==> config.mk <==
export PLATFORM = asap7
export DESIGN_NAME = traffic_lamp_decoder_flat
export DESIGN_NICKNAME = d
export VERILOG_FILES = /design/src/rtl/traffic_pkg.sv /design/src/rtl/traffic_lamp_decoder_if.sv /design/src/rtl/traffic_blink_gen.sv /design/src/rtl/traffic_lamp_decoder.sv /design/src/flat_wrapper.sv
export SDC_FILE = /design/constraint.sdc
export NUM_CORES = 1
export LEC_CHECK = 0
export BUFFER_PORTS_ARGS = -buffer_cell BUFx2_ASAP7_75t_R
export CAP_MARGIN = 25
export CORE_ASPECT_RATIO = 0.75
export CORE_MARGIN = 1.5
export CORE_UTILIZATION = 40
export CORNER = TC
export DETAILED_ROUTE_END_ITERATION = 10
export PLACE_DENSITY = 0.6
export SYNTH_ARGS = -nofsm -noshare
export SYNTH_HDL_FRONTEND = slang
export SYNTH_HIERARCHICAL = 1
export SYNTH_MINIMUM_KEEP_SIZE = 0
export SYNTH_SLANG_ARGS = --single-unit
export TNS_END_PERCENT = 5
==> constraint.sdc <==
# times in ps, capacitances in fF
create_clock -name clk -period 430 [get_ports clk]
set_input_delay 21.5 -clock clk [delete_from_list [all_inputs] [get_ports clk]]
set_output_delay 21.5 -clock clk [all_outputs]
set_load 5 [all_outputs]
==> src/rtl/traffic_pkg.sv <==
// Shared light-bus definitions: light codes, lamp one-hot patterns, decoder
// state and fault cause bit positions.
package traffic_pkg;

    localparam logic [2:0] RED           = 3'b000;
    localparam logic [2:0] GREEN         = 3'b001;
    localparam logic [2:0] YELLOW        = 3'b010;
    localparam logic [2:0] LEFT          = 3'b011;
    localparam logic [2:0] GREEN_TWINKLE = 3'b100;

    // car lamps {left, green, yellow, red}; walker lamps {green, red}
    localparam logic [3:0] CAR_RED    = 4'b0001;
    localparam logic [3:0] CAR_YELLOW = 4'b0010;
    localparam logic [3:0] CAR_GREEN  = 4'b0100;
    localparam logic [3:0] CAR_LEFT   = 4'b1000;
    localparam logic [1:0] WALK_RED   = 2'b01;
    localparam logic [1:0] WALK_GREEN = 2'b10;
    localparam logic [1:0] WALK_OFF   = 2'b00;

    typedef enum logic [1:0] {INIT, RUN, FAULT} state_e;

    localparam int FC_ILLEGAL    = 0;
    localparam int FC_H_CONFLICT = 1;
    localparam int FC_V_CONFLICT = 2;
    localparam int FC_CAR_CROSS  = 3;

    function automatic logic car_legal(input logic [2:0] c);
        return c <= GREEN_TWINKLE;
    endfunction

    function automatic logic walker_legal(input logic [2:0] w);
        return (w == RED) || (w == GREEN) || (w == GREEN_TWINKLE);
    endfunction

    function automatic logic [3:0] car_decode(input logic [2:0] c);
        case (c)
            GREEN:   return CAR_GREEN;
            YELLOW:  return CAR_YELLOW;
            LEFT:    return CAR_LEFT;
            default: return CAR_RED;
        endcase
    endfunction

    function automatic logic [1:0] walker_decode(input logic [2:0] w, input logic phase);
        case (w)
            GREEN:         return WALK_GREEN;
            GREEN_TWINKLE: return {phase, 1'b0};
            default:       return WALK_RED;
        endcase
    endfunction

endpackage

==> src/rtl/traffic_lamp_decoder_if.sv <==
// Encoded light bus from the controller plus the decoded lamp drives and fault status.
interface traffic_lamp_decoder_if;
    logic [2:0] h_car_traffic;
    logic [2:0] h_walker_traffic;
    logic [2:0] v_car_traffic;
    logic [2:0] v_walker_traffic;
    logic [3:0] h_car_lamp;
    logic [3:0] v_car_lamp;
    logic [1:0] h_walker_lamp;
    logic [1:0] v_walker_lamp;
    logic       fault;
    logic [3:0] fault_code;

    modport master (
        output h_car_traffic, h_walker_traffic, v_car_traffic, v_walker_traffic,
        input  h_car_lamp, v_car_lamp, h_walker_lamp, v_walker_lamp, fault, fault_code
    );
    modport slave (
        input  h_car_traffic, h_walker_traffic, v_car_traffic, v_walker_traffic,
        output h_car_lamp, v_car_lamp, h_walker_lamp, v_walker_lamp, fault, fault_code
    );
endinterface

==> src/rtl/traffic_blink_gen.sv <==
// Free-running blink phase: toggles every BLINK_HALF cycles, starts high out of reset.
module traffic_blink_gen #(
    parameter int BLINK_HALF = 4
) (
    input  logic clk,
    input  logic rst_n,
    output logic phase
);
    localparam int CW = (BLINK_HALF > 1) ? $clog2(BLINK_HALF) : 1;

    logic [CW-1:0] blink_cnt;

    always_ff @(posedge clk or negedge rst_n) begin
        if (!rst_n) begin
            blink_cnt <= '0;
            phase     <= 1'b1;
        end else if (blink_cnt == CW'(BLINK_HALF - 1)) begin
            blink_cnt <= '0;
            phase     <= ~phase;
        end else begin
            blink_cnt <= blink_cnt + 1'b1;
        end
    end
endmodule

==> src/rtl/traffic_lamp_decoder.sv <==
// Registers the light bus, decodes lamps and forces flashing-yellow fail-safe on violations.
// Define TRAFFIC_FAULT_LATCH_EN to make FAULT terminal (exit only through rst_n).
module traffic_lamp_decoder
    import traffic_pkg::*;
#(
    parameter int BLINK_HALF = 4,
    parameter int FAULT_HOLD = 16
) (
    input  logic                   clk,
    input  logic                   rst_n,
    traffic_lamp_decoder_if.slave  bus
);
    logic [2:0] s1_hc, s1_hw, s1_vc, s1_vw;
    logic       phase;
    state_e     state, state_n;
    logic       init_cnt, init_cnt_n;
    logic [3:0] viol;
    logic [3:0] hc_q, vc_q, hc_n, vc_n, fc_q, fc_n;
    logic [1:0] hw_q, vw_q, hw_n, vw_n;
    logic       fault_q;
`ifndef TRAFFIC_FAULT_LATCH_EN
    localparam int CCW = $clog2(FAULT_HOLD + 1);
    logic [CCW-1:0] clean_cnt, clean_cnt_n;
`endif

    traffic_blink_gen #(.BLINK_HALF(BLINK_HALF)) u_blink (
        .clk   (clk),
        .rst_n (rst_n),
        .phase (phase)
    );

    always_ff @(posedge clk or negedge rst_n) begin
        if (!rst_n) begin
            s1_hc <= RED;
            s1_hw <= RED;
            s1_vc <= RED;
            s1_vw <= RED;
        end else begin
            s1_hc <= bus.h_car_traffic;
            s1_hw <= bus.h_walker_traffic;
            s1_vc <= bus.v_car_traffic;
            s1_vw <= bus.v_walker_traffic;
        end
    end

    always_comb begin
        viol = '0;
        viol[FC_ILLEGAL]    = !car_legal(s1_hc) || !car_legal(s1_vc) ||
                              !walker_legal(s1_hw) || !walker_legal(s1_vw);
        viol[FC_H_CONFLICT] = (s1_hc != RED) && (s1_hw != RED);
        viol[FC_V_CONFLICT] = (s1_vc != RED) && (s1_vw != RED);
        viol[FC_CAR_CROSS]  = (s1_hc != RED) && (s1_vc != RED);
    end

    always_comb begin
        state_n    = state;
        init_cnt_n = 1'b0;
`ifndef TRAFFIC_FAULT_LATCH_EN
        clean_cnt_n = '0;
`endif
        case (state)
            INIT: begin
                if (|viol)         state_n = FAULT;
                else if (init_cnt) state_n = RUN;
                else               init_cnt_n = 1'b1;
            end
            RUN: if (|viol) state_n = FAULT;
            FAULT: begin
`ifndef TRAFFIC_FAULT_LATCH_EN
                // this clean cycle completes the hold window
                if (|viol)                                clean_cnt_n = '0;
                else if (clean_cnt == CCW'(FAULT_HOLD - 1)) state_n = INIT;
                else                                      clean_cnt_n = clean_cnt + 1'b1;
`endif
            end
            default: state_n = INIT;
        endcase
    end

    // Lamps follow the next state so a violation never shows up on the pins.
    always_comb begin
        hc_n = CAR_RED;
        vc_n = CAR_RED;
        hw_n = WALK_RED;
        vw_n = WALK_RED;
        fc_n = '0;
        case (state_n)
            RUN: begin
                hc_n = car_decode(s1_hc);
                vc_n = car_decode(s1_vc);
                hw_n = walker_decode(s1_hw, phase);
                vw_n = walker_decode(s1_vw, phase);
            end
            FAULT: begin
                hc_n = {2'b00, phase, 1'b0};
                vc_n = {2'b00, phase, 1'b0};
                hw_n = WALK_OFF;
                vw_n = WALK_OFF;
                fc_n = ((state == FAULT) ? fc_q : 4'b0) | viol;
            end
            default: ;
        endcase
    end

    always_ff @(posedge clk or negedge rst_n) begin
        if (!rst_n) begin
            state    <= INIT;
            init_cnt <= 1'b0;
            hc_q     <= CAR_RED;
            vc_q     <= CAR_RED;
            hw_q     <= WALK_RED;
            vw_q     <= WALK_RED;
            fc_q     <= '0;
            fault_q  <= 1'b0;
        end else begin
            state    <= state_n;
            init_cnt <= init_cnt_n;
            hc_q     <= hc_n;
            vc_q     <= vc_n;
            hw_q     <= hw_n;
            vw_q     <= vw_n;
            fc_q     <= fc_n;
            fault_q  <= (state_n == FAULT);
        end
    end

`ifndef TRAFFIC_FAULT_LATCH_EN
    always_ff @(posedge clk or negedge rst_n) begin
        if (!rst_n) clean_cnt <= '0;
        else        clean_cnt <= clean_cnt_n;
    end
`endif

    assign bus.h_car_lamp    = hc_q;
    assign bus.v_car_lamp    = vc_q;
    assign bus.h_walker_lamp = hw_q;
    assign bus.v_walker_lamp = vw_q;
    assign bus.fault         = fault_q;
    assign bus.fault_code    = fc_q;
endmodule

==> src/flat_wrapper.sv <==
// flat-port wrapper written by rule: the top's interface ports become plain ports
module traffic_lamp_decoder_flat import traffic_pkg::*;
#(
    parameter int BLINK_HALF = 4,
    parameter int FAULT_HOLD = 16
)
  (clk, rst_n, bus_h_car_traffic, bus_h_walker_traffic, bus_v_car_traffic, bus_v_walker_traffic, bus_h_car_lamp, bus_v_car_lamp, bus_h_walker_lamp, bus_v_walker_lamp, bus_fault, bus_fault_code);
  traffic_lamp_decoder_if bus_i ();
  input  logic clk;
  input  logic rst_n;
  input wire logic [$bits(bus_i.h_car_traffic)-1:0] bus_h_car_traffic;
  input wire logic [$bits(bus_i.h_walker_traffic)-1:0] bus_h_walker_traffic;
  input wire logic [$bits(bus_i.v_car_traffic)-1:0] bus_v_car_traffic;
  input wire logic [$bits(bus_i.v_walker_traffic)-1:0] bus_v_walker_traffic;
  output wire logic [$bits(bus_i.h_car_lamp)-1:0] bus_h_car_lamp;
  output wire logic [$bits(bus_i.v_car_lamp)-1:0] bus_v_car_lamp;
  output wire logic [$bits(bus_i.h_walker_lamp)-1:0] bus_h_walker_lamp;
  output wire logic [$bits(bus_i.v_walker_lamp)-1:0] bus_v_walker_lamp;
  output wire logic [$bits(bus_i.fault)-1:0] bus_fault;
  output wire logic [$bits(bus_i.fault_code)-1:0] bus_fault_code;
  assign bus_i.h_car_traffic = bus_h_car_traffic;
  assign bus_i.h_walker_traffic = bus_h_walker_traffic;
  assign bus_i.v_car_traffic = bus_v_car_traffic;
  assign bus_i.v_walker_traffic = bus_v_walker_traffic;
  assign bus_h_car_lamp = bus_i.h_car_lamp;
  assign bus_v_car_lamp = bus_i.v_car_lamp;
  assign bus_h_walker_lamp = bus_i.h_walker_lamp;
  assign bus_v_walker_lamp = bus_i.v_walker_lamp;
  assign bus_fault = bus_i.fault;
  assign bus_fault_code = bus_i.fault_code;
  traffic_lamp_decoder #(.BLINK_HALF(BLINK_HALF), .FAULT_HOLD(FAULT_HOLD)) u_core (.clk(clk), .rst_n(rst_n), .bus(bus_i));
endmodule
== Yosys cells after proc, flatten, opt, wreduce, memory -nomap -nowiden ==
Index checks and enable logic that the tools add are counted.
Widths: inputs -> output; s select.

* Output and inout bits: 17
* Latch bits: 0
* ROM bits: 0
* Flip-flop bits (word level): 40
* Memories: 0
* Memory bits (writable): 0

* Magnitude comparators: 2
* Bitwise logic cells: 2
* Add/subtract/negate cells: 2
* Reductions and logical operators: 22
* Equal/unequal tests: 16
* Mux-type cells: 23
* $mul: 0
* Div/mod/pow operators: 0
* Shifts and indexed selects: 0

{| class="wikitable"
|+ Operators by type and width
! operator !! count
|-
| $pmux 4 s3 || 2
|-
| $pmux 2 s2 || 4
|-
| $pmux 4 s2 || 2
|-
| $mux 5 || 3
|-
| $eq 3x1->1 const B || 4
|-
| $eq 3x2->1 const B || 4
|-
| $mux 2 || 6
|-
| $reduce_bool 3->1 || 4
|-
| $mux 4 || 2
|-
| $logic_or 1x1->1 || 7
|-
| $eq 2x2->1 const B || 3
|-
| $eq 3x3->1 const B || 2
|-
| $le 3x3->1 const B || 2
|-
| $logic_not 3->1 || 2
|-
| $pmux 2 s3 || 1
|-
| $add 5x1->5 const B || 1
|-
| $eq 5x4->1 const B || 1
|-
| $eq 2x1->1 const B || 2
|-
| $logic_not 1->1 || 4
|-
| $or 4x4->4 || 1
|-
| $reduce_or 4->1 || 1
|-
| $logic_and 1x1->1 || 3
|-
| $mux 1 || 3
|-
| $add 2x1->2 const B || 1
|-
| 2 further kinds || 2
|}

== Longest topological paths before layout ==
Gate-level depths: netlist of run 1.

* Word-level depth: 11
* Depth in mapped cells: 6

== Modules after synthesis ==
Netlist of run 1, hierarchy kept.

{| class="wikitable"
|+ Modules (own cells, without submodules)
! module !! times used !! area an instance (µm²) !! cells an instance !! sequential area each (µm²)
|-
| traffic_lamp_decoder || 1 || 21.680 || 126 || 13.647
|-
| traffic_blink_gen || 1 || 1.648 || 8 || 1.137
|}

== Least setup slack after synthesis of run 1 ==
No wires, ideal clock.

* Path kind: register to register
* From: register u_core.s1_hc[1]
* To: register u_core.clean_cnt[2]
* Period minus slack after synthesis: 269.9 ps
* Stages on the path, launching flop included: 6
* Buffers on the path: 0
* Library setup time: 20.5 ps
* Slack: 160.1 ps
* Arrival: 249.4 ps
* Cell sequence: DFFASRHQNx1 > AO33x2 > AND5x2 > AND3x1 > AND3x2 > AND3x1

* Cells in the longest elaborated chain, start to end: 8
* Elaborated cells between the ends (all ways): 11
* Those cells by class: order compare (1); mux (2); reduce/logical (8)

{| class="wikitable"
|+ RTL lines
! what !! line !! source
|-
| from (decl) || traffic_lamp_decoder.sv:13 || <nowiki>logic [2:0] s1_hc, s1_hw, s1_vc, s1_vw;</nowiki>
|-
| from (signal assigned) || traffic_lamp_decoder.sv:39 || <nowiki>s1_hc <= bus.h_car_traffic;</nowiki>
|-
| $le 3x3->1 || traffic_pkg.sv:28 || <nowiki>return c <= GREEN_TWINKLE;</nowiki>
|-
| $logic_not 1->1 || traffic_lamp_decoder.sv:48 || <nowiki>viol[FC_ILLEGAL] = !car_legal(s1_hc) || !car_legal(s1_vc) ||</nowiki>
|-
| $logic_or 1x1->1 (2 in series) || traffic_lamp_decoder.sv:48 ||
|-
| $logic_or 1x1->1 || traffic_lamp_decoder.sv:49 || <nowiki>!walker_legal(s1_hw) || !walker_legal(s1_vw);</nowiki>
|-
| $reduce_or 4->1 * || traffic_lamp_decoder.sv:71 || <nowiki>if (|viol) clean_cnt_n = '0;</nowiki>
|-
| $mux 5 * || traffic_lamp_decoder.sv:71 ||
|-
| $mux 5 * || traffic_lamp_decoder.sv:61 || <nowiki>case (state)</nowiki>
|-
| via u_core.clean_cnt_n[2] || traffic_lamp_decoder.sv:23 || <nowiki>logic [CCW-1:0] clean_cnt, clean_cnt_n;</nowiki>
|-
| to (signal assigned) || traffic_lamp_decoder.sv:130 || <nowiki>else clean_cnt <= clean_cnt_n;</nowiki>
|-
| to (decl) || traffic_lamp_decoder.sv:23 ||
|}

Mark *: on every way through the listed nets, which the timed path passes. The rest lies on a longest branch.
A chain may end at the register's enable or synchronous reset.

== Final worst setup path of run 1 ==
* From: register u_core.s1_hc[0]
* To: register u_core.clean_cnt[2]

Same word-level chain as after synthesis.

==> impl_metrics.csv, run 1 <==
group,metric,value,unit
outcome,status,"completed",
timing,setup_slack,141,ps
clock_network,cts_num_sinks,39,
clock_network,cts-root-buf,"BUFx2",
critical_path,start_kind,"flop",
floorplanning,start_util,40.9,%
logic_synthesis,synth-compound-area-share,9.69,%
floorplanning,die_h,9.61,µm
placement,place_congestion,0.504,
hold_path,hp-class,"primary input to asynchronous set/reset pin",
route,routed_wl,398,µm
final_layout,area_growth,35.8,%
power_and_ir_drop,leakage,21.3,nW
global_route,track_usage,4.77,%
logic_synthesis,synth_comb_area_leader,"simple AND/OR/NAND/NOR gates",
job,drv_cap,0,
route,wire_per_inst,1.36,µm
timing,setup-tns-final,0,ps
clock_network,cts_tree,"done",
floorplanning,die_x,11.8,µm
placement,pre_cts_slack,146,ps
final_layout,diodes,0,
final_layout,final_cell_mix,"BUFx2, DFFASRHQNx1, TIEHIx1, INVx1, AND3x1",
global_route,grt_pass1_vias,1533,
logic_synthesis,yosysWarnings,34,
critical_path,crit_path_end_kind,"flop",
floorplanning,coreArea,57.0,µm²
logic_synthesis,synth-xor-area-share,3.50,%
final_layout,multi_input_area,7.00,µm²
power_and_ir_drop,ir_drop,1.37,mV
timing,period_needed,289,ps
power_and_ir_drop,pwr_density_cell,4720,nW/µm²
logic_synthesis,yosysSeqAreaShare,63.4,%
route,drt_first_iter_violations,18,
floorplanning,die-area,114,µm²
logic_synthesis,synthCells,134,
timing,worst_pin_slew,179,ps
placement,dp_hpwl,298,µm
timing,finClkSkew,5.83,ps
timing,fmax,3450,MHz
timing,setup_viol,0,
critical_path,crit_required,465,ps
clock_network,insertion_delay,52,ps
route,vias,1564,
logic_synthesis,ys_types,25,
final_layout,ff_latch_area,14.8,µm²
timing,rsz0062_at_grt,"no",
floorplanning,rows,24,
clock_network,numCtsBuffers,5,
final_layout,final_common_cell,"BUFx2",
clock_network,post-cts-setup-buffers,0,
clock_network,htree_levels,2,
placement,io_buffers,30,
final_layout,nNetsFinal,258,
final_layout,drive_gt1_share,39.6,%
route,drc_errors,0,
logic_synthesis,synth-simple-area-share,16.8,%
timing,finalCritPeriodShare,67.3,%
power_and_ir_drop,total_power,0.000149,W
final_layout,final_util,55.5,%
clock_network,cts_resized,0,
global_route,grt_max_degree,40,
timing,hold_viol_final,0,
route,ant_nets,0,
logic_synthesis,avgSynthCellArea,0.174,µm²
critical_path,cp_max_fo,6,
logic_synthesis,ys_ff_latch,39,
clock_network,clkTransAtPathRegs,34,ps
logic_synthesis,synthAdderAreaFrac,0,%
global_route,grt_pass1_wl,690,µm
final_layout,fill_cells,300,
timing,relSlewSlack,44.1,%
critical_path,arrival,324,ps
floorplanning,pin_count,31,
logic_synthesis,netlist_area,23.3,µm²
route,first_pass_iters,2,
global_route,grt-ovfl-total,0,
critical_path,worstSetupPathType,"flop to flop",
clock_network,clockBufferDepth,2,
timing,drv_slew,0,
route,viasPerCell,5.34,
==> cell usage after synthesis <==
master	count	area (µm²)
AND2x2	7	0.612
AND3x1	12	1.05
AND3x2	1	0.102
AND4x1	5	0.510
AND5x2	1	0.292
AO21x1	4	0.350
AO32x1	2	0.233
AO33x2	3	0.437
AOI21x1	3	0.350
BUFx12f	1	0.262
DFFASRHQNx1	39	14.8
INVx1	26	1.14
INVx2	1	0.0583
NAND2x1	6	0.525
NAND3x1	1	0.160
NOR2x1	2	0.175
OA211x2	1	0.117
OA21x2	3	0.306
OAI21x1	4	0.467
OR2x4	1	0.117
OR3x1	2	0.175
OR4x1	2	0.204
TIEHIx1	2	0.0875
XNOR2x1	1	0.175
XOR2x2	4	0.642
==> stage by stage <==
stage	cells	area [µm²]	hold slack, ps
after floorplan	171	24.9	-5.17
after global placement	248	28.3	26.9
after detailed placement	248	28.3	27.0
after CTS	293	31.7	12.8
after global routing	293	31.7	11.4
final	293	31.7	10.8
==> kinds of logic after synthesis <==
group / after synthesis
AND/OR/NAND/NOR: 40
flip-flops: 39
buffers and inverters: 28
AO/OA/AOI/OAI: 20
XOR/XNOR: 5
other: 2
==> what timing repair did <==
action / in CTS / in global routing
endpoints found under the hold margin: 37 / 0
hold buffers: 37 / 0
setup endpoints to repair: 0 / 0
==> layout make-up <==
cell class / instances / area share (%)
tie cells: 39 / 5.38
multi-input cells: 65 / 22.1
flip-flops and latches: 39 / 46.7
well taps: 48 / 4.42
clock buffers: 8 / 2.25
inverters: 27 / 3.77
repair buffers: 67 / 15.4
==> critical path: stages (launching register included) <==
cell and delay (ps):
DFFASRHQNx1 81, AO33x2 49, AND5x2 46, AND3x1 30, AND3x2 36, AND3x1 28
==> where the power goes <==
group / total [W] / leakage (nW) / internal, W / switching [W]
clock: 0.0000577 / 0.784 / 0.0000261 / 0.0000316
combinational: 0.0000170 / 14.2 / 0.00000817 / 0.00000884
sequential: 0.0000748 / 6.37 / 0.0000724 / 0.00000239
==> routing by layer <==
metal,vias up,wire (µm),track usage (%)
M3,84,185,9.20
M6,0,0,0
M2,848,156,10.1
M4,15,40,2.18
M1,617,-,-
M5,0,15,1.89
M7,-,0,0
==> sequential cells by signal, indices dropped and copies added, names as in the netlist <==
name	count
u_core/bus.h_walker_lamp	2
u_core/u_blink/phase	1
u_core/bus.fault	1
u_core/s1_vc	3
u_core/s1_hw	3
u_core/state	1
u_core/s1_hc	3
u_core/bus.fault_code	4
u_core/bus.h_car_lamp	4
u_core/init_cnt	1
u_core/u_blink/blink_cnt	2
u_core/bus.v_walker_lamp	2
u_core/bus.v_car_lamp	4
u_core/clean_cnt	5
u_core/s1_vw	3
==> path summary, 6_finish.rpt <==
| path | start | end | cells after the start | slack [ps] |
|---|---|---|---|---|
| worst min-delay path | rst_n | u_core/clean_cnt[3] | 2 | 11 |
| worst min register to register | u_core/u_blink/blink_cnt[0] | u_core/u_blink/blink_cnt[0] | 0 | 54 |
| max in group asynchronous | rst_n | u_core/bus.v_walker_lamp[0] | 2 | 330 |
| worst max register to register | u_core/s1_hc[0] | u_core/clean_cnt[2] | 5 | 141 |
| min in group clk | bus_h_car_traffic[2] | u_core/s1_hc[2] | 4 | 16 |
| worst max-delay path | u_core/s1_hc[0] | u_core/clean_cnt[2] | 5 | 141 |
(Power assumes the default switching activity.)
==> run 2: changes to the inputs <==
--- a/config.mk
+++ b/config.mk
@@ -12,7 +12,7 @@
 export CORE_UTILIZATION = 40
 export CORNER = TC
 export DETAILED_ROUTE_END_ITERATION = 10
-export PLACE_DENSITY = 0.6
+export PLACE_DENSITY = 0.62
 export SYNTH_ARGS = -nofsm -noshare
 export SYNTH_HDL_FRONTEND = slang
 export SYNTH_HIERARCHICAL = 1
==> constraint.sdc (replaced) <==
# times in ps, capacitances in fF
create_clock -name clk -period 250 [get_ports clk]
set_input_delay 12.5 -clock clk [delete_from_list [all_inputs] [get_ports clk]]
set_output_delay 12.5 -clock clk [all_outputs]
set_load 5 [all_outputs]
==> run 2 against run 1 <==
Worst hold slack worse by 6.1 ps. Via count is 4.8% higher. The flow now finishes with violations (setup timing). Flip-flop and latch count stayed put. Critical path type unchanged. Largest cell class unchanged.
==> impl_metrics.csv, run 2 (synthesized netlist as in run 1, its figures left out) <==
group,metric,value,unit
critical_path,crit_required,287,ps
timing,fmax,3770,MHz
power_and_ir_drop,ir_drop,2.07,mV
timing,relSlewSlack,73.6,%
critical_path,cp_max_fo,5,
outcome,violations,"setup timing",
route,vias,1639,
timing,period_needed,266,ps
critical_path,slowest_stage,"DFFASRHQNx1",
global_route,grt_pass1_wl,725,µm
floorplanning,pin_count,31,
final_layout,nNetsFinal,286,
floorplanning,die_x,11.8,µm
critical_path,reg2reg_depth,5,
critical_path,cp.depth,5,
route,first_pass_iters,2,
power_and_ir_drop,clkPwrFrac,40.0,%
hold_path,hp-class,"primary input to asynchronous set/reset pin",
clock_network,cts_num_sinks,39,
critical_path,critPathMostFrequentCell,"AND3x1",
critical_path,cp_top_family,"simple AND/OR/NAND/NOR gates",
final_layout,drive_gt1_share,46.2,%
outcome,status,"complete, but fails checks",
floorplanning,coreArea,57.0,µm²
timing,worst_pin_slew,84.5,ps
critical_path,slowest_delay,72,ps
critical_path,worstSetupPathType,"flop to flop",
route,viasPerCell,5.11,
route,routed_wl,426,µm
final_layout,area_growth,47.6,%
route,ant_nets,0,
final_layout,final_cell_mix,"BUFx2, DFFASRHQNx1, TIEHIx1, INVx1, BUFx3",
final_layout,fill_cells,300,
timing,setup_viol,17,
timing,setup-tns-final,-110,ps
floorplanning,rows,24,
clock_network,htree_levels,2,
global_route,grt-ovfl-total,0,
timing,setup_slack,-15.5,ps
timing,rsz0062_at_grt,"yes",
timing,finClkSkew,4.52,ps
timing,hold_viol_final,0,
power_and_ir_drop,switching_share,28.9,%
global_route,grt_pass1_vias,1628,
critical_path,crit_path_end_kind,"flop",
placement,place_congestion,0.509,
critical_path,path_cells,"AO33x2, AND5x2, AND3x1, AND3x4, AND3x1",
power_and_ir_drop,p_sw,0.0000800,W
final_layout,final_common_cell,"BUFx2",
power_and_ir_drop,leakage,25.6,nW
route,drc_errors,0,
clock_network,insertion_delay,53,ps
placement,io_buffers,30,
clock_network,numCtsBuffers,5,
clock_network,clockBufferDepth,2,
critical_path,critPathBufInv,0,
route,drt_first_iter_violations,19,
critical_path,arrival,303,ps
clock_network,clkTransAtPathRegs,36,ps
final_layout,largest_reg_flops,5,
power_and_ir_drop,pwr_density_cell,8050,nW/µm²
timing,drv_slew,0,
power_and_ir_drop,total_power,0.000277,W
final_layout,top_register,"u_core/clean_cnt",
floorplanning,start_util,40.9,%
power_and_ir_drop,p_int,0.000197,W
floorplanning,die-area,114,µm²
timing,finalCritPeriodShare,106,%
power_and_ir_drop,pwr-share-comb,14.2,%
global_route,grt_max_degree,22,
power_and_ir_drop,power_frac_seq,45.8,%
clock_network,cts_tree,"done",
job,drv_cap,0,
critical_path,start_kind,"flop",
floorplanning,die_h,9.61,µm
final_layout,diodes,0,
route,wire_per_inst,1.33,µm
placement,dp_hpwl,318,µm
clock_network,cts-root-buf,"BUFx2",
global_route,track_usage,5.01,%
## run 2: what timing repair did
action | in CTS | in global routing
pin swaps | 14 | 7
endpoints found under the hold margin | 30 | 0
setup buffers | 6 | 1
hold buffers | 39 | 0
endpoints found under the setup margin | 15 | 21
resized for setup | 3 | 0
## run 2: layer usage
layer  global-route usage, %  up-vias  routed length, µm
M7                         0        -                  0
M6                         0        0                  0
M5                      1.55        0                 12
M4                      2.36       18                 43
M3                      10.2       83                211
M2                      10.4      865                158
M1                         -      673                  -
## run 2: cell type report
cell class	count	area, µm²	area share, %
Sequential cell	39	14.8	42.9
Timing Repair Buffer	95	7.36	21.4
Multi-Input combinational cell	65	7.17	20.8
Tie cell	39	1.71	4.95
Tap cell	48	1.40	4.06
Inverter	27	1.20	3.47
Clock buffer	7	0.744	2.16
Clock inverter	1	0.0729	0.212
## run 2: through the flow
step / util [%] / hold WS (ps) / cells / worst slack, ps / cell area (µm²)
after floorplan: - / -14.2 / 171 / -14.7 / 24.9
after global placement: 52.5 / 17.9 / 267 / -9.82 / 29.9
after detailed placement: 52.5 / 18.0 / 267 / -16.3 / 29.9
after CTS: 60.2 / 2.51 / 320 / -11.8 / 34.4
after global routing: 60.4 / 1.15 / 321 / -19.2 / 34.4
final: 60.4 / 4.67 / 321 / -15.5 / 34.4
## run 2: worst reg2reg max path, stage by stage, from the launching register on
cell	delay [ps]
DFFASRHQNx1	72
AO33x2	45
AND5x2	45
AND3x1	31
AND3x4	31
AND3x1	26
## run 2: worst paths after layout
check / start / endpoint / slack [ps]
worst max register to register: u_core/s1_hc[2] / u_core/clean_cnt[3] / -16
worst min register to register: u_core/u_blink/blink_cnt[0] / u_core/u_blink/blink_cnt[0] / 53
max in group asynchronous: rst_n / u_core/bus.h_walker_lamp[0] / 187
worst min-delay path: rst_n / u_core/init_cnt / 5
worst max-delay path: u_core/s1_hc[2] / u_core/clean_cnt[3] / -16
min in group clk: bus_h_car_traffic[2] / u_core/s1_hc[2] / 5
## run 2: power by group through the flow
| stage | Sequential [W] | Clock, W | Combinational, W |
|---|---|---|---|
| 3_3_place_gp | 0.000131 | 0 | 0.0000262 |
| 3_5_place_dp | 0.000131 | 0 | 0.0000265 |
| 6_report | 0.000127 | 0.000111 | 0.0000393 |
| 2_1_floorplan | 0.000132 | 0 | 0.0000119 |
| 4_1_cts | 0.000127 | 0.000112 | 0.0000386 |
| 5_1_grt | 0.000127 | 0.000118 | 0.0000416 |
==> run 3: changes to the inputs <==
--- a/config.mk
+++ b/config.mk
@@ -7,7 +7,6 @@
 export LEC_CHECK = 0
 export BUFFER_PORTS_ARGS = -buffer_cell BUFx2_ASAP7_75t_R
 export CAP_MARGIN = 25
-export CORE_ASPECT_RATIO = 0.75
 export CORE_MARGIN = 1.5
 export CORE_UTILIZATION = 40
 export CORNER = TC
==> run 3 against run 2 <==
The flow still finishes with violations (setup timing). Final cell count is 6.5% higher. Setup slack better by 0.56 ps. Non-clock buffer count is 15 higher. Power is 1.4% lower. Clock power is 6% lower. Critical path type unchanged.
==> impl_metrics.csv, run 3 (synthesized netlist as in run 1, its figures left out) <==
group,metric,value,unit
floorplanning,die_h,10.6,µm
critical_path,rrSetupSlack,-15,ps
timing,hold_viol_final,0,
route,wire_per_inst,1.32,µm
global_route,grt-ovfl-total,0,
route,ant_nets,0,
timing,worst_pin_slew,79.5,ps
global_route,grt_pass1_wl,754,µm
outcome,violations,"setup timing",
clock_network,clockBufferDepth,2,
clock_network,cts_tree,"done",
route,drc_errors,0,
timing,finClkSkew,6.40,ps
route,routed_wl,452,µm
hold_path,min_to,"u_core/s1_vc[0]",
critical_path,cp_top_family,"simple AND/OR/NAND/NOR gates",
timing,drv_slew,0,
power_and_ir_drop,ir_drop,2.62,mV
job,drv_cap,0,
outcome,status,"complete, but fails checks",
timing,relSlewSlack,75.2,%
route,wl_m4,31,µm
critical_path,path_cells,"AO33x2, AND5x2, AND3x4, AND3x4, AND3x1",
critical_path,slowest_delay,74,ps
timing,holdWs,3.44,ps
placement,postPlaceCellArea,30.8,µm²
global_route,grt_pass1_vias,1705,
clock_network,insertion_delay,54,ps
placement,io_buffers,30,
final_layout,final_cell_mix,"BUFx2, DFFASRHQNx1, TIEHIx1, BUFx3, INVx1",
floorplanning,rows,27,
clock_network,htree_levels,2,
route,first_pass_iters,2,
clock_network,numCtsBuffers,5,
clock_network,cts-root-buf,"BUFx2",
timing,finalCritPeriodShare,106,%
critical_path,cp_max_fo,5,
power_and_ir_drop,pwr_density_cell,7630,nW/µm²
final_layout,design_area,35.8,µm²
power_and_ir_drop,leakage,27.4,nW
final_layout,fin_cells,342,
clock_network,cts_num_sinks,39,
critical_path,slowest_stage,"DFFASRHQNx1",
hold_path,min_from,"bus_v_car_traffic[0]",
critical_path,start_kind,"flop",
timing,setup_viol,18,
critical_path,crit_required,285,ps
route,wl_m3,242,µm
floorplanning,die_x,10.6,µm
timing,period_needed,265,ps
route,viasPerCell,5.09,
critical_path,worstSetupPathType,"flop to flop",
placement,dp_hpwl,320,µm
critical_path,critPathMostFrequentCell,"AND3x4",
final_layout,drive_gt1_share,49.0,%
final_layout,area_growth,53.6,%
critical_path,reg2reg_depth,5,
timing,fmax,3770,MHz
floorplanning,start_util,42.0,%
timing,setup_slack,-15.0,ps
final_layout,diodes,0,
placement,place_inst,280,
global_route,grt-busiest-layer,"M3",
placement,pre_cts_slack,-19.5,ps
global_route,gr-usage-m4,2.01,%
critical_path,r2r-end,"u_core/clean_cnt[4]",
global_route,use_m3,10.9,%
floorplanning,die-area,113,µm²
timing,rsz0062_at_grt,"yes",
route,drt-m2-wl,159,µm
global_route,use_m2,10.1,%
critical_path,critPathBufInv,0,
final_layout,top_register,"u_core/clean_cnt",
global_route,track_usage,5.16,%
hold_path,hp-class,"primary input to flop",
final_layout,nNetsFinal,301,
floorplanning,coreArea,55.5,µm²
timing,setup-tns-final,-136,ps
floorplanning,pin_count,31,
route,vias,1740,
critical_path,arrival,300,ps
hold_path,hold_depth,4,
final_layout,final_common_cell,"BUFx2",
critical_path,r2r-start,"u_core/s1_hc[1]",
critical_path,crit_path_end_kind,"flop",
final_layout,largest_reg_flops,5,
critical_path,cp.depth,5,
placement,place_congestion,0.552,
clock_network,clkTransAtPathRegs,39,ps
global_route,grt_max_degree,24,
route,drt_first_iter_violations,26,
==> run 3: timing repair <==
| action | CTS | global route |
|---|---|---|
| gates resized for setup | 1 | 1 |
| setup buffers | 3 | 3 |
| pin swaps | 12 | 2 |
| endpoints found under the setup margin | 20 | 21 |
| hold buffers | 39 | 9 |
| hold endpoints to repair | 28 | 9 |
| cloned | 0 | 0 |
==> run 3: worst register-to-register path, stage delays in order (launching register included) <==
cell,delay (ps)
DFFASRHQNx1,74
AO33x2,46
AND5x2,46
AND3x4,29
AND3x4,28
AND3x1,25
==> run 3: final cells by class <==
type	instances	area, µm²
tie cells	39	1.71
flip-flops and latches	39	14.8
well taps	54	1.57
clock inverters	2	0.175
repair buffers	110	8.60
multi-input cells	65	7.22
fillers	290	19.7
inverters	27	1.20
clock buffers	6	0.569
==> run 3: how the worst max path moves through the flow <==
stage                          from                   to  slack (ps)
finish              u_core/s1_hc[1]  u_core/clean_cnt[4]         -15
global route        u_core/s1_hc[1]  u_core/clean_cnt[4]         -21
CTS                 u_core/s1_hc[1]  u_core/clean_cnt[4]         -20
detailed placement  u_core/s1_vc[2]  u_core/clean_cnt[2]         -20
global placement    u_core/s1_vc[2]  u_core/clean_cnt[3]         -15
floorplan           u_core/s1_hc[0]  u_core/clean_cnt[2]         -15
==> run 3: metrics by stage <==
| step | power (W) | utilization [%] |
|---|---|---|
| finish | 0.000273 | 64.5 |
| global route | 0.000283 | 64.5 |
| CTS | 0.000271 | 62.7 |
| detailed placement | 0.000158 | 55.6 |
| global placement | 0.000158 | 55.6 |
| floorplan | 0.000144 | - |
==> run 3: power breakdown <==
group	switching (W)	leakage [nW]	internal [W]
Combinational	0.0000197	20.2	0.0000229
Sequential	0.00000268	6.37	0.000124
Clock	0.0000627	0.853	0.0000410
Total	0.0000851	27.4	0.000188
==> run 3: layer usage <==
layer / share of wire [%] / vias up
M2: 35 / 951
M3: 54 / 64
M6: 0 / 0
M7: 0 / -
M5: 3.8 / 0
M1: - / 703
M4: 6.9 / 22
